==> config.mk <==
export PLATFORM = asap7
export DESIGN_NAME = wb_result_arbiter
export DESIGN_NICKNAME = d
export VERILOG_FILES = /design/src/rtl/wb_result_arbiter.sv
export SDC_FILE = /design/constraint.sdc
export NUM_CORES = 1
export LEC_CHECK = 0
export ABC_AREA = 1
export BUFFER_PORTS_ARGS = -buffer_cell BUFx2_ASAP7_75t_R
export CAP_MARGIN = 20
export CORE_MARGIN = 1.2
export CORE_UTILIZATION = 65
export CORNER = TC
export DETAILED_ROUTE_END_ITERATION = 10
export PLACE_DENSITY_LB_ADDON = 0.3
export SLEW_MARGIN = 20
export SYNTH_ARGS = -nofsm -noshare
export SYNTH_HDL_FRONTEND = slang
export SYNTH_SLANG_ARGS = --single-unit
==> constraint.sdc <==
# times in ps, capacitances in fF
create_clock -name clk -period 580 [get_ports clk]
set_input_delay 58 -clock clk [delete_from_list [all_inputs] [get_ports clk]]
set_output_delay 58 -clock clk [all_outputs]
set_load 2 [all_outputs]
==> src/rtl/wb_result_arbiter.sv <==
// Writeback arbiter: merges single-cycle ALU results and non-blocking multiplier
// results onto one register-file write port, buffering multiplier results in a FIFO.
module wb_result_arbiter #(
  parameter int WD_SIZE       = 32,
  parameter int REG_ADDR_SIZE = 5,
  parameter int MUL_BUF_DEPTH = 4
) (
  input  logic                               clk,
  input  logic                               reset,
  input  logic                               alu_valid_i,
  input  logic [REG_ADDR_SIZE-1:0]           alu_rd_i,
  input  logic [WD_SIZE-1:0]                 alu_data_i,
  output logic                               alu_ready_o,
  input  logic                               mul_valid_i,
  input  logic [REG_ADDR_SIZE-1:0]           mul_rd_i,
  input  logic [WD_SIZE-1:0]                 mul_data_i,
  output logic                               rf_we_o,
  output logic [REG_ADDR_SIZE-1:0]           rf_waddr_o,
  output logic [WD_SIZE-1:0]                 rf_wdata_o,
  output logic                               mul_pending_o,
  output logic [$clog2(MUL_BUF_DEPTH):0]     mul_count_o
);

  localparam int PTR_W = $clog2(MUL_BUF_DEPTH);
  localparam int CNT_W = PTR_W + 1;
  localparam logic [PTR_W-1:0] PTR_ONE = 1;
  localparam logic [CNT_W-1:0] CNT_ONE = 1;
  localparam logic [CNT_W-1:0] CNT_FULL = CNT_W'(MUL_BUF_DEPTH);

  logic [REG_ADDR_SIZE-1:0] buf_rd_reg   [MUL_BUF_DEPTH];
  logic [WD_SIZE-1:0]       buf_data_reg [MUL_BUF_DEPTH];
  logic [PTR_W-1:0]         head_reg;
  logic [PTR_W-1:0]         tail_reg;
  logic [CNT_W-1:0]         count_reg;
  logic [CNT_W-1:0]         count_next;

  logic                     we_reg;
  logic [REG_ADDR_SIZE-1:0] waddr_reg;
  logic [WD_SIZE-1:0]       wdata_reg;

  logic                     full;
  logic                     empty;
  logic                     mul_ok;
  logic                     push;
  logic                     pop;
  logic                     we_next;
  logic                     load_next;
  logic [REG_ADDR_SIZE-1:0] waddr_next;
  logic [WD_SIZE-1:0]       wdata_next;

  assign full   = (count_reg == CNT_FULL);
  assign empty  = (count_reg == '0);
  assign mul_ok = mul_valid_i && (mul_rd_i != '0);

  // Full forces a pop even over a valid ALU result; otherwise the ALU wins.
  assign pop  = full || (!alu_valid_i && !empty);
  assign push = mul_ok && (full || alu_valid_i || !empty);

  assign alu_ready_o   = !full;
  assign mul_pending_o = !empty;
  assign mul_count_o   = count_reg;
  assign rf_we_o       = we_reg;
  assign rf_waddr_o    = waddr_reg;
  assign rf_wdata_o    = wdata_reg;

  always_comb begin
    we_next    = 1'b0;
    load_next  = 1'b0;
    waddr_next = waddr_reg;
    wdata_next = wdata_reg;
    if (pop) begin
      // Entries are never x0, the input filter drops those before the push.
      we_next    = 1'b1;
      load_next  = 1'b1;
      waddr_next = buf_rd_reg[head_reg];
      wdata_next = buf_data_reg[head_reg];
    end else if (alu_valid_i) begin
      we_next    = (alu_rd_i != '0);
      load_next  = 1'b1;
      waddr_next = alu_rd_i;
      wdata_next = alu_data_i;
    end else if (mul_ok) begin
      we_next    = 1'b1;
      load_next  = 1'b1;
      waddr_next = mul_rd_i;
      wdata_next = mul_data_i;
    end
  end

  always_comb begin
    count_next = count_reg;
    if (push && !pop) begin
      count_next = count_reg + CNT_ONE;
    end else if (pop && !push) begin
      count_next = count_reg - CNT_ONE;
    end
  end

  always_ff @(posedge clk) begin
    if (reset) begin
      head_reg  <= '0;
      tail_reg  <= '0;
      count_reg <= '0;
      we_reg    <= 1'b0;
      waddr_reg <= '0;
      wdata_reg <= '0;
    end else begin
      if (push) begin
        buf_rd_reg[tail_reg]   <= mul_rd_i;
        buf_data_reg[tail_reg] <= mul_data_i;
        tail_reg               <= tail_reg + PTR_ONE;
      end
      if (pop) begin
        head_reg <= head_reg + PTR_ONE;
      end
      count_reg <= count_next;
      we_reg    <= we_next;
      if (load_next) begin
        waddr_reg <= waddr_next;
        wdata_reg <= wdata_next;
      end
    end
  end

endmodule

; ---- Word level (Yosys, flattened, before mapping)
; Memories as Yosys holds them, arrays and structs flattened. A register that Yosys moved wholly into a read port is not among the register bits.
; Index checks and enable logic that the tools add are counted.
[word_totals]
word_cells = 52
ram_bits = 148
mem_count = 2
output_inout_bits = 43
ff_bits = 45
input_bits = 78
[memory_table]
columns = name, depth, width, rd, rd_clocked_by_memory_dff, wr, line
row1 = buf_data_reg, 4, 32, 1, 1, 1, 31  ; logic [WD_SIZE-1:0] buf_data_reg [MUL_BUF_DEPTH];
row2 = buf_rd_reg, 4, 5, 1, 1, 1, 30  ; logic [REG_ADDR_SIZE-1:0] buf_rd_reg [MUL_BUF_DEPTH];
[op_classes]
add_sub_neg = 4
muxes = 20
eq_ne = 1
n_reduce_logical = 19
[ops]
columns = operator, n
row1 = 2-to-1 mux 32 bit, 3
row2 = 2-to-1 mux 5 bit, 3
row3 = nonzero test 5 bit, 2
row4 = 2-to-1 mux 1 bit, 8
row5 = 2-to-1 mux 2 bit, 4
row6 = 2-to-1 mux 3 bit, 2
row7 = logical AND 1 bit, 5
row8 = zero test 1 bit, 5
row9 = adder 2 x 1 -> 2 bit (second input constant), 2
row10 = adder 3 x 1 -> 3 bit (second input constant), 1
row11 = == test 3 bit (second input constant), 1
row12 = zero test 3 bit, 1
row13 = logical OR 1 bit, 3
row14 = nonzero test 3 bit, 1
row15 = subtractor 3 x 1 -> 3 bit (second input constant), 1
row16 = AND reduction 2 bit, 1
row17 = nonzero test 2 bit, 1

; ---- Depth between registers and ports, before layout
; Gate-level depths: netlist of run 1.
[depth]
depth_word = 8
depth_mapped = 11
depth_no_buf = 8

; ---- Least setup slack after synthesis of run 1
; Ideal clock, no wire load.
[synth_path]
path_type = flip-flop to flip-flop
from = register count_reg[1], in the netlist mul_count_o[1]
to = memory buf_data_reg[2][0]
path_buffers = 2
setup_time_ps = 20.5
slack_ps = 292.9
stages_incl_launch_ff = 11
required_time_ps = 559.5
arrival_time_ps = 266.6
period_less_slack_ps = 287.1
path_cell_list = DFFHQNx1 AND2x4 NAND2x2 NOR2x2 NOR2x2 NAND2x2 INVx2 BUFx4f BUFx6f AO21x1 NAND2x1
[synth_between]
elab_chain_len = 7
word_cells_on_any_way = 9
cone_classes = eq/ne (1) / mux (3) / reduce/logical (5)
[synth_lines]
columns = element, line
row1 = start: declaration, 34  ; logic [CNT_W-1:0] count_reg;
row2 = start signal: assignment, 116  ; count_reg <= count_next;
row3 = zero test 3 bit, 52  ; assign empty = (count_reg == '0);
row4 = zero test 1 bit, --
row5 = net mul_pending_o, 20  ; output logic mul_pending_o,
row6 = logical OR 1 bit, 57  ; assign push = mul_ok && (full || alu_valid_i || !empty);
row7 = logical AND 1 bit, 57
row8 = 2-to-1 mux 1 bit, 108  ; if (push) begin
row9 = 2-to-1 mux 1 bit, 100  ; if (reset) begin
row10 = 2-to-1 mux 1 bit (not written as such), 110  ; buf_data_reg[tail_reg] <= mul_data_i;
row11 = end: declaration, 31
; The timed path passes the listed nets, and every way through them passes these cells.

; ---- Worst setup path after layout of run 1
[layout_path]
from = register count_reg[0], in the netlist mul_count_o[0]
to = memory buf_data_reg[1][10]
[layout_between]
elab_chain_len = 7
word_cells_on_any_way = 9
cone_classes = eq/ne (1) / mux (3) / reduce/logical (5)
[layout_lines]
columns = element, line
row1 = == test 3 bit or zero test 3 bit (tied branches), "51, 52"
row2 = logical OR 1 bit or zero test 1 bit (tied branches), 57
row3 = logical OR 1 bit *, 57
row4 = logical AND 1 bit *, 57
row5 = 2-to-1 mux 1 bit *, 108
row6 = 2-to-1 mux 1 bit *, 100
row7 = 2-to-1 mux 1 bit (not written as such) *, 110
; Mark *: on every way between the ends. The rest lies on a longest branch, timed or not.

==> results.py, run 1 <==
metrics = {
    "yosys": {
        "syn_area_per_cell_um2": 0.1211,
        "synth.net_count": 1418,
        "mappedNetlistArea_um2": 162.3,
        "synth.yosys.seq_area_share_pct": 35.03,
        "number_of_distinct_library_cells_after_synthesis": 27,
        "postSynth.asyncResetShare_pct": 0,
        "synth_top_area_share_pct": 35.03,
        "synthMostInstantiatedCell": "AO21x1_ASAP7_75t_R",
        "yosysTopAreaCell": "DFFHQNx1_ASAP7_75t_R",
        "dominantRegCellSynth": "DFFHQNx1_ASAP7_75t_R",
        "synth.area.top_cells": "DFFHQNx1_ASAP7_75t_R (35%), AO21x1_ASAP7_75t_R (16%), NAND2x1_ASAP7_75t_R (8.4%), AOI21x1_ASAP7_75t_R (8.3%), NAND3x1_ASAP7_75t_R (7.5%)",
        "commonest_cells_in_the_synthesized_netlist": "AO21x1_ASAP7_75t_R (296), DFFHQNx1_ASAP7_75t_R (195), INVx1_ASAP7_75t_R (163)",
        "post_synth_inst_count": 1340,
        "yosys_warning_total": 1,
        "postSynthRegisterBits": 195,
    },
    "sta": {
        "hold_viol": 0,
        "grt_setup_unrepaired": "false",
        "fmax_mhz": 2480,
        "fin_crit_sh_pct": 69.52,
        "skew_ps": 6.315,
        "drv_slew": 0,
        "worst-slew-pin-transition_ps": 206.2,
        "setup_tns_ps": 0,
        "period_minus_slack_ps": 403.2,
        "hold_ws_ps": 3.362,
        "timing.max_slew.rel_slack_pct": 35.55,
        "setup_viol_count_final": 0,
    },
    "placement": {
        "finalWeightedCongestion": 0.5647,
        "detailed_place_hpwl_um": 2047,
        "placement.io_buffers": 120,
        "post-place-cells": 1482,
    },
    "die": {
        "placeableCoreArea_um2": 241.8,
        "floorplan.die.width_um": 18.20,
        "die_height_um": 18.20,
        "start_util_pct": 67.12,
        "floorplan.die_area_um2": 331.3,
        "row_count": 57,
        "floorplan.io_pins": 121,
    },
    "detailed_routing": {
        "dr_wl_m4_um": 398,
        "top_layer": "M5",
        "antenna_violating_nets_left": 0,
        "dr.pass1.iters": 4,
        "via_count": 11620,
        "remaining_drc_errors": 0,
        "post_drt_via_cell_ratio": 7.642,
        "route.final.wire_length_um": 3365,
        "route.m3.wl_um": 1713,
        "routedLengthm2_um": 1164,
        "drt-initial-drc-count": 274,
        "routedWlPerCell_um": 2.214,
    },
    "finish": {
        "syn_to_final_growth_pct": 7.653,
        "finalNonFillerCells": 1520,
        "largest_register_ff_count": 128,
        "antenna_cells": 0,
        "num-nets-final": 1471,
        "final_layout_size_suffix_gt1_share_pct": 17.07,
        "multiInputGateArea_um2": 87.35,
        "fillers": 1242,
        "sequential_cell_area_um2": 56.92,
    },
    "clock_network": {
        "cts_setup_buffers": 0,
        "insertion_delay_ps": 87,
        "cts.reportedPaths.clkPinSlew_ps": 21,
        "cts.htree.levels": 4,
        "cts_tree": "done",
        "clockRootBuffer": "BUFx4_ASAP7_75t_R",
        "numCtsBuffers": 17,
        "count_of_clock_tree_sinks": 195,
        "cts.path.max_buffers": 2,
    },
    "critical_path": {
        "critical_path_class": "register to register",
        "timing.critical_path.from_type": "register",
        "worstPathArrival_ps": 475,
        "cp-end-kind": "register",
        "crit_fanout": 30,
        "timing.critical_path.required_ps": 651,
        "r2r.worst_path.cells": 9,
    },
    "pwr": {
        "power_density_mw_per_mm2": 11860,
        "total_leakage_power_uw": 0.1443,
        "power.ir.vdd_worst_mv": 4.078,
    },
    "global_route": {
        "first_global_vias": 10820,
        "groute.usage.overall_pct": 12.41,
        "grt_start_max_net_pins": 79,
        "grt_pass1_wl_um": 5317,
        "overflow": 0,
    },
    "worst_hold_path": {
        "hold_path.class": "input pin to register",
        "worstHoldPathCells": 3,
    },
    "run_status": {
        "status": "completed",
    },
    "job": {
        "maxCapViolations": 0,
    },
}
## power by group
group          switching [uW]  internal (uW)  leakage [uW]
registers                92.6            702        0.0445
logic                     526            389        0.0906
clock network             152            211       0.00928
total                     771           1300         0.144
## cell usage in the layout, fill, tap and decap left out, types with 5 or more instances in the layout
| master | n |
|---|---|
| AO21x1_ASAP7_75t_R | 296 |
| DFFHQNx1_ASAP7_75t_R | 192 |
| INVx1_ASAP7_75t_R | 158 |
| NAND2x1_ASAP7_75t_R | 156 |
| BUFx2_ASAP7_75t_R | 124 |
| AOI21x1_ASAP7_75t_R | 116 |
| OAI21x1_ASAP7_75t_R | 78 |
| OR3x1_ASAP7_75t_R | 76 |
| NAND3x1_ASAP7_75t_R | 76 |
| AND2x2_ASAP7_75t_R | 41 |
| BUFx10_ASAP7_75t_R | 20 |
| BUFx3_ASAP7_75t_R | 13 |
| NOR2x1_ASAP7_75t_R | 9 |
| INVx2_ASAP7_75t_R | 6 |
| AND3x1_ASAP7_75t_R | 5 |
| BUFx16f_ASAP7_75t_R | 5 |
## critical path: stages, from the launching register on
cell and delay, ps:
DFFHQNx1_ASAP7_75t_R 74, AND2x4_ASAP7_75t_R 35, NAND2x2_ASAP7_75t_R 15, NOR2x2_ASAP7_75t_R 21
NOR2x2_ASAP7_75t_R 24, NAND2x2_ASAP7_75t_R 18, NOR2x2_ASAP7_75t_R 72, BUFx10_ASAP7_75t_R 62
NAND3x1_ASAP7_75t_R 20, NAND2x1_ASAP7_75t_R 17
## area by class of cell
| class | count | share of cell area, % |
|---|---|---|
| Clock buffer | 26 | 3.262 |
| Clock inverter | 6 | 0.3171 |
| Inverter | 166 | 4.247 |
| Multi-Input combinational cell | 864 | 49.99 |
| Sequential cell | 195 | 32.57 |
| Tap cell | 114 | 1.902 |
| Timing Repair Buffer | 149 | 7.710 |
## path summary, 6_finish.rpt
kind / from / endpoint / slack [ps]
worst max-delay path: mul_count_o[0] / buf_data_reg[1][10] / 177
worst min register to register: buf_data_reg[2][10] / buf_data_reg[2][10] / 62
worst min-delay path: mul_data_i[27] / buf_data_reg[3][27] / 3
worst max register to register: mul_count_o[0] / buf_data_reg[1][10] / 177
## metal layers
metal | vias to the layer above | global-route usage [%]
M1 | 4512 | -
M2 | 6210 | 28.43
M3 | 798 | 26.18
M4 | 96 | 2.778
M5 | 0 | 2.728
M6 | 0 | 0
M7 | - | 0
## stage by stage
stage | setup WS, ps | power [uW] | util, % | cell area, um^2
floorplan | 292.9 | 1585 | - | 162.3
global placement | 129.7 | 1684 | 68.45 | 165.5
detailed placement | 121.3 | 1706 | 69.15 | 167.2
CTS | 147.4 | 2057 | 71.74 | 173.5
global route | 168.2 | 2137 | 72.26 | 174.7
finish | 176.8 | 2073 | 72.26 | 174.7
## logic make-up after synthesis
family	count (synthesis)	synth area share, %
AOI/OAI and AO/OA	493	30.14
buffers and inverters	281	11.16
DFF	195	35.03
and+or+nand+nor	371	23.68
## what timing repair did
action | CTS | global route
endpoints found under the hold margin | 0 | 2
hold buffers | 0 | 2
gates resized for setup | 0 | 0
No activity file was read; power rests on OpenSTA's default activity.
==> inputs of run 2 (changes only) <==
--- a/config.mk
+++ b/config.mk
@@ -9,7 +9,7 @@
 export BUFFER_PORTS_ARGS = -buffer_cell BUFx2_ASAP7_75t_R
 export CAP_MARGIN = 20
 export CORE_MARGIN = 1.2
-export CORE_UTILIZATION = 65
+export CORE_UTILIZATION = 60
 export CORNER = TC
 export DETAILED_ROUTE_END_ITERATION = 10
 export PLACE_DENSITY_LB_ADDON = 0.3
==> constraint.sdc (replaced) <==
# times in ps, capacitances in fF
create_clock -name clk -period 410 [get_ports clk]
set_input_delay 41 -clock clk [delete_from_list [all_inputs] [get_ports clk]]
set_output_delay 41 -clock clk [all_outputs]
set_load 2 [all_outputs]
==> run 2 against run 1 <==
Flip-flop and latch count is the same; first-iteration DRC count shrank 16%; design area grew 0.78%; utilization shrank 5.8 points; clock-buffer cell count shrank 3; global-route usage shrank 1.2 points; wire length shrank 1.4%; non-clock buffer count grew 33; critical path depth is the same; die area grew 7.2%; largest power group unchanged; clock skew shrank 0.87 ps.
==> results.py, run 2 (same netlist as run 1, synthesis figures left out) <==
metrics = {
    "run_status": {
        "status": "completed",
    },
    "detailed_routing": {
        "dr.pass1.iters": 4,
        "routedWlPerCell_um": 2.128,
        "dr_wl_m4_um": 331,
        "route.m3.wl_um": 1675,
        "route.final.wire_length_um": 3318,
        "via_count": 11610,
        "remaining_drc_errors": 0,
        "top_layer": "M5",
        "routedLengthm2_um": 1234,
        "drt-initial-drc-count": 230,
        "antenna_violating_nets_left": 0,
        "post_drt_via_cell_ratio": 7.447,
    },
    "critical_path": {
        "crit_chain": "AND2x4 -> NAND2x2 -> NOR2x2 -> NOR2x2 -> NAND2x2 -> INVx2 -> BUFx6f -> AO21x1 -> NAND2x1",
        "timing.critical_path.from_type": "register",
        "timing.critical_path.required_ps": 482,
        "worstPathArrival_ps": 424,
        "timing.critical_path.slowest_stage_cell": "DFFHQNx1_ASAP7_75t_R",
        "crit_fanout": 37,
        "critical_path_class": "register to register",
        "slowest_delay_ps": 74,
        "cp-end-kind": "register",
    },
    "die": {
        "placeableCoreArea_um2": 265.1,
        "die_height_um": 18.85,
        "floorplan.io_pins": 121,
        "row_count": 60,
        "floorplan.die.width_um": 18.85,
        "start_util_pct": 61.24,
        "floorplan.die_area_um2": 355.2,
    },
    "clock_network": {
        "insertion_delay_ps": 87,
        "numCtsBuffers": 17,
        "cts.path.max_buffers": 2,
        "post_cts_resize_count": 0,
        "cts.reportedPaths.clkPinSlew_ps": 20,
        "count_of_clock_tree_sinks": 195,
        "clockRootBuffer": "BUFx4_ASAP7_75t_R",
        "cts_tree": "done",
        "cts.htree.levels": 4,
    },
    "pwr": {
        "total_leakage_power_uw": 0.1416,
        "power.ir.vdd_worst_mv": 7.252,
        "power_density_mw_per_mm2": 16460,
    },
    "finish": {
        "antenna_cells": 0,
        "layout.cells.most_common": "AO21x1_ASAP7_75t_R",
        "syn_to_final_growth_pct": 8.497,
        "final_design_area_no_fill_um2": 176.1,
        "largest_register_ff_count": 128,
        "layout.cells.most_common_list": "AO21x1_ASAP7_75t_R (296), DFFHQNx1_ASAP7_75t_R (192), BUFx2_ASAP7_75t_R (158), INVx1_ASAP7_75t_R (157), NAND2x1_ASAP7_75t_R (156)",
        "final_layout_size_suffix_gt1_share_pct": 19.04,
        "num-nets-final": 1504,
    },
    "sta": {
        "period_minus_slack_ps": 351.8,
        "fin_crit_sh_pct": 85.80,
        "fmax_mhz": 2843,
        "worst-slew-pin-transition_ps": 193.7,
        "setup_slack_ps": 58.23,
        "setup_viol_count_final": 0,
        "timing.max_slew.rel_slack_pct": 39.47,
        "setup_tns_ps": 0,
        "skew_ps": 5.446,
        "hold_viol": 0,
        "grt_setup_unrepaired": "false",
        "drv_slew": 0,
    },
    "global_route": {
        "grt_start_max_net_pins": 71,
        "first_global_vias": 11010,
        "groute.usage.overall_pct": 11.24,
        "overflow": 0,
        "grt_pass1_wl_um": 5352,
    },
    "job": {
        "maxCapViolations": 0,
    },
    "placement": {
        "finalWeightedCongestion": 0.5539,
        "placement.io_buffers": 120,
        "dpl-instance-area_um2": 166.6,
        "detailed_place_hpwl_um": 2056,
        "place_ws_ps": 55.86,
    },
    "worst_hold_path": {
        "hold_path.class": "input pin to register",
    },
}
-- run 2: cell types whose count changed in the layout (fill, tap and decap cells not counted), sizes merged --
| cell | change |
|---|---|
| BUF | +30 |
| CKINVDC | +3 |
-- run 2: final timing paths --
check / slack (ps) / end / cells past startpoint / start
worst max-delay path: 58 / buf_data_reg[0][1] / 9 / mul_count_o[1]
worst min-delay path: 2 / buf_data_reg[3][27] / 4 / mul_data_i[27]
worst min register to register: 62 / buf_data_reg[0][0] / 2 / buf_data_reg[0][0]
worst max register to register: 58 / buf_data_reg[0][1] / 9 / mul_count_o[1]
-- run 2: where the power goes --
part	switching, uW	leakage (uW)	internal, uW
Combinational	736	0.0880	528
Clock	224	0.00915	287
Sequential	132	0.0445	992
-- run 2: cell type report --
class / count / area [um^2]
clock buffers: 23 / 5.307
clock inverters: 9 / 1.502
fillers: 1436 / 88.95
inverters: 166 / 7.436
multi-input cells: 864 / 87.35
flip-flops and latches: 195 / 56.92
well taps: 120 / 3.499
repair buffers: 182 / 14.10
-- run 2: worst max-delay path: cells and delay by family, from the launching register on --
kind | cells | cell delay, ps
flip-flops | 1 | 74
buffers and inverters | 2 | 83
AO/OA/AOI/OAI | 1 | 36
AND/OR/NAND/NOR | 6 | 125
-- run 2: layer usage --
| layer | track usage [%] | vias to the layer above |
|---|---|---|
| M7 | 0 | - |
| M1 | - | 4578 |
| M5 | 2.464 | 0 |
| M6 | 0 | 0 |
| M4 | 2.438 | 85 |
| M2 | 25.55 | 6240 |
| M3 | 23.81 | 707 |
-- run 2: what timing repair did --
| item | CTS | global route |
|---|---|---|
| setup buffers | 0 | 0 |
| endpoints found under the setup margin | 0 | 0 |
| hold buffers | 37 | 0 |
| endpoints found under the hold margin | 138 | 0 |
-- run 2: metrics by stage --
stage	hold slack (ps)	power (uW)	util (%)	std cells
after floorplan	51.24	2243	-	1340
after global placement	62.06	2386	62.85	1490
after detailed placement	62.25	2402	62.85	1490
after CTS	1.127	2901	66.44	1559
after global routing	0.1228	2994	66.44	1559
final	1.815	2900	66.44	1559
==> inputs of run 3 (changes only) <==
--- a/config.mk
+++ b/config.mk
@@ -8,10 +8,12 @@
 export ABC_AREA = 1
 export BUFFER_PORTS_ARGS = -buffer_cell BUFx2_ASAP7_75t_R
 export CAP_MARGIN = 20
+export CORE_ASPECT_RATIO = 0.8
 export CORE_MARGIN = 1.2
 export CORE_UTILIZATION = 60
 export CORNER = TC
 export DETAILED_ROUTE_END_ITERATION = 10
+export GPL_TIMING_DRIVEN = 0
 export PLACE_DENSITY_LB_ADDON = 0.3
 export SLEW_MARGIN = 20
 export SYNTH_ARGS = -nofsm -noshare
==> run 3 against run 2 <==
Die area is 0.14% higher; design area grew 4.3%; worst hold slack got worse by 0.75 ps; via count rose by 7.8%; sequential power barely moved; register-to-register slack improved by 23 ps; clock skew grew 0.16 ps; maximum frequency is 6.9% higher; critical path type unchanged; largest power group unchanged.
==> results.py, run 3 (same netlist as run 1, synthesis figures left out) <==
metrics = {
    "placement": {
        "place_ws_ps": 85.14,
        "detailed_place_hpwl_um": 2793,
        "post-place-cells": 1565,
        "placement.io_buffers": 119,
        "finalWeightedCongestion": 0.5851,
    },
    "detailed_routing": {
        "drt-initial-drc-count": 320,
        "remaining_drc_errors": 0,
        "dr_wl_m4_um": 611,
        "via_count": 12510,
        "route.m3.wl_um": 1804,
        "antenna_violating_nets_left": 0,
        "dr.pass1.iters": 4,
        "post_drt_via_cell_ratio": 7.615,
        "route.final.wire_length_um": 3976,
        "routedLengthm2_um": 1464,
        "routedWlPerCell_um": 2.420,
    },
    "global_route": {
        "grt_pass1_wl_um": 6056,
        "grt_start_max_net_pins": 17,
        "groute.usage.overall_pct": 13.40,
        "first_global_vias": 11260,
        "overflow": 0,
    },
    "clock_network": {
        "numCtsBuffers": 17,
        "cts.reportedPaths.clkPinSlew_ps": 19,
        "cts.htree.levels": 4,
        "cts_tree": "done",
        "count_of_clock_tree_sinks": 195,
        "cts_setup_buffers": 0,
        "clockRootBuffer": "BUFx4_ASAP7_75t_R",
        "cts.path.max_buffers": 2,
        "insertion_delay_ps": 88,
    },
    "worst_hold_path": {
        "hold_path.class": "input pin to register",
        "worstHoldPathCells": 5,
    },
    "sta": {
        "fin_crit_sh_pct": 80.28,
        "hold_viol": 0,
        "period_minus_slack_ps": 329.1,
        "drv_slew": 0,
        "fmax_mhz": 3038,
        "worst-slew-pin-transition_ps": 89.15,
        "grt_setup_unrepaired": "false",
        "skew_ps": 5.607,
        "timing.max_slew.rel_slack_pct": 72.14,
        "setup_slack_ps": 80.86,
        "setup_tns_ps": 0,
        "setup_viol_count_final": 0,
        "hold_ws_ps": 1.066,
    },
    "finish": {
        "largest_register_ff_count": 128,
        "syn_to_final_growth_pct": 13.21,
        "final_layout_size_suffix_gt1_share_pct": 23.62,
        "layout.cells.most_common_list": "AO21x1_ASAP7_75t_R (296), BUFx2_ASAP7_75t_R (245), DFFHQNx1_ASAP7_75t_R (195), INVx1_ASAP7_75t_R (163), NAND2x1_ASAP7_75t_R (156)",
        "fillers": 1351,
        "finalNonFillerCells": 1643,
        "layout.cells.most_common": "AO21x1_ASAP7_75t_R",
        "antenna_cells": 0,
        "num-nets-final": 1605,
    },
    "job": {
        "maxCapViolations": 0,
    },
    "critical_path": {
        "cp-end-kind": "register",
        "r2r.worst_path.cells": 7,
        "ff2ff_setup_slack_ps": 81,
        "timing.critical_path.from_type": "register",
        "crit_fanout": 10,
        "critical_path_class": "register to register",
        "timing.critical_path.required_ps": 482,
        "worstPathArrival_ps": 401,
    },
    "run_status": {
        "status": "completed",
    },
    "die": {
        "row_count": 53,
        "floorplan.die_area_um2": 355.7,
        "placeableCoreArea_um2": 262.0,
        "start_util_pct": 61.96,
        "floorplan.io_pins": 121,
        "floorplan.die.width_um": 20.79,
        "die_height_um": 17.11,
    },
    "pwr": {
        "power.ir.vdd_worst_mv": 5.494,
        "total_leakage_power_uw": 0.1556,
        "p_total_uw": 2988,
        "power_density_mw_per_mm2": 16260,
    },
}
-- run 3: changes by cell type in the layout (fill, tap and decap cells not counted), moves of 3 or more --
cell,before,now
BUFx10_ASAP7_75t_R,16,20
BUFx12f_ASAP7_75t_R,0,6
BUFx2_ASAP7_75t_R,158,245
BUFx3_ASAP7_75t_R,17,14
BUFx4f_ASAP7_75t_R,1,7
DFFHQNx1_ASAP7_75t_R,192,195
INVx1_ASAP7_75t_R,157,163
INVx2_ASAP7_75t_R,7,3
INVx3_ASAP7_75t_R,5,1
-- run 3: what timing repair did --
| action | in CTS | in global routing |
|---|---|---|
| endpoints found under the hold margin | 136 | 11 |
| resized for setup | 0 | 0 |
| hold buffers | 39 | 10 |
-- run 3: path summary, 6_finish.rpt --
path,startpoint,endpoint
hold / removal,alu_rd_i[3],rf_waddr_o[3]
hold reg to reg,buf_data_reg[0][29],buf_data_reg[0][29]
setup reg to reg,mul_count_o[2],rf_waddr_o[2]
setup / recovery,mul_count_o[2],rf_waddr_o[2]
-- run 3: final cells by class --
class / instances / area [um^2] / share of cell area (%)
buffer: 115 / 10.80 / 5.879
multi-input combinational: 864 / 87.35 / 47.53
clock buffer: 23 / 5.293 / 2.880
sequential: 195 / 56.86 / 30.94
inverter: 166 / 7.305 / 3.975
clock inverter: 6 / 0.8165 / 0.4443
timing repair buffer: 168 / 12.25 / 6.665
tap: 106 / 3.091 / 1.682
-- run 3: metal layers --
| layer | GRT usage [%] | vias up | share of wire (%) |
|---|---|---|---|
| M1 | - | 4777 | - |
| M2 | 32.58 | 6668 | 37 |
| M3 | 25.42 | 978 | 45 |
| M4 | 4.844 | 86 | 15 |
| M5 | 2.673 | 2 | 2.3 |
| M6 | 0 | 0 | 0.050 |
| M7 | 0 | - | 0 |
-- run 3: where the power goes --
part / internal [uW] / switching, uW
logic: 572 / 796
registers: 991 / 128
clock network: 283 / 217
-- run 3: through the flow --
| step | util, % | instance area (um^2) |
|---|---|---|
| floorplan | - | 162.3 |
| global placement | 66.46 | 174.1 |
| detailed placement | 66.46 | 174.1 |
| CTS | 69.87 | 183.0 |
| global route | 70.15 | 183.8 |
| finish | 70.15 | 183.8 |
-- run 3: critical path, stage by stage (launching register included) --
cell and delay [ps]:
DFFHQNx1_ASAP7_75t_R 74, AND3x1_ASAP7_75t_R 39, NOR2x1_ASAP7_75t_R 34, INVx1_ASAP7_75t_R 28
BUFx3_ASAP7_75t_R 38, BUFx2_ASAP7_75t_R 50, AOI21x1_ASAP7_75t_R 27, AOI21x1_ASAP7_75t_R 16
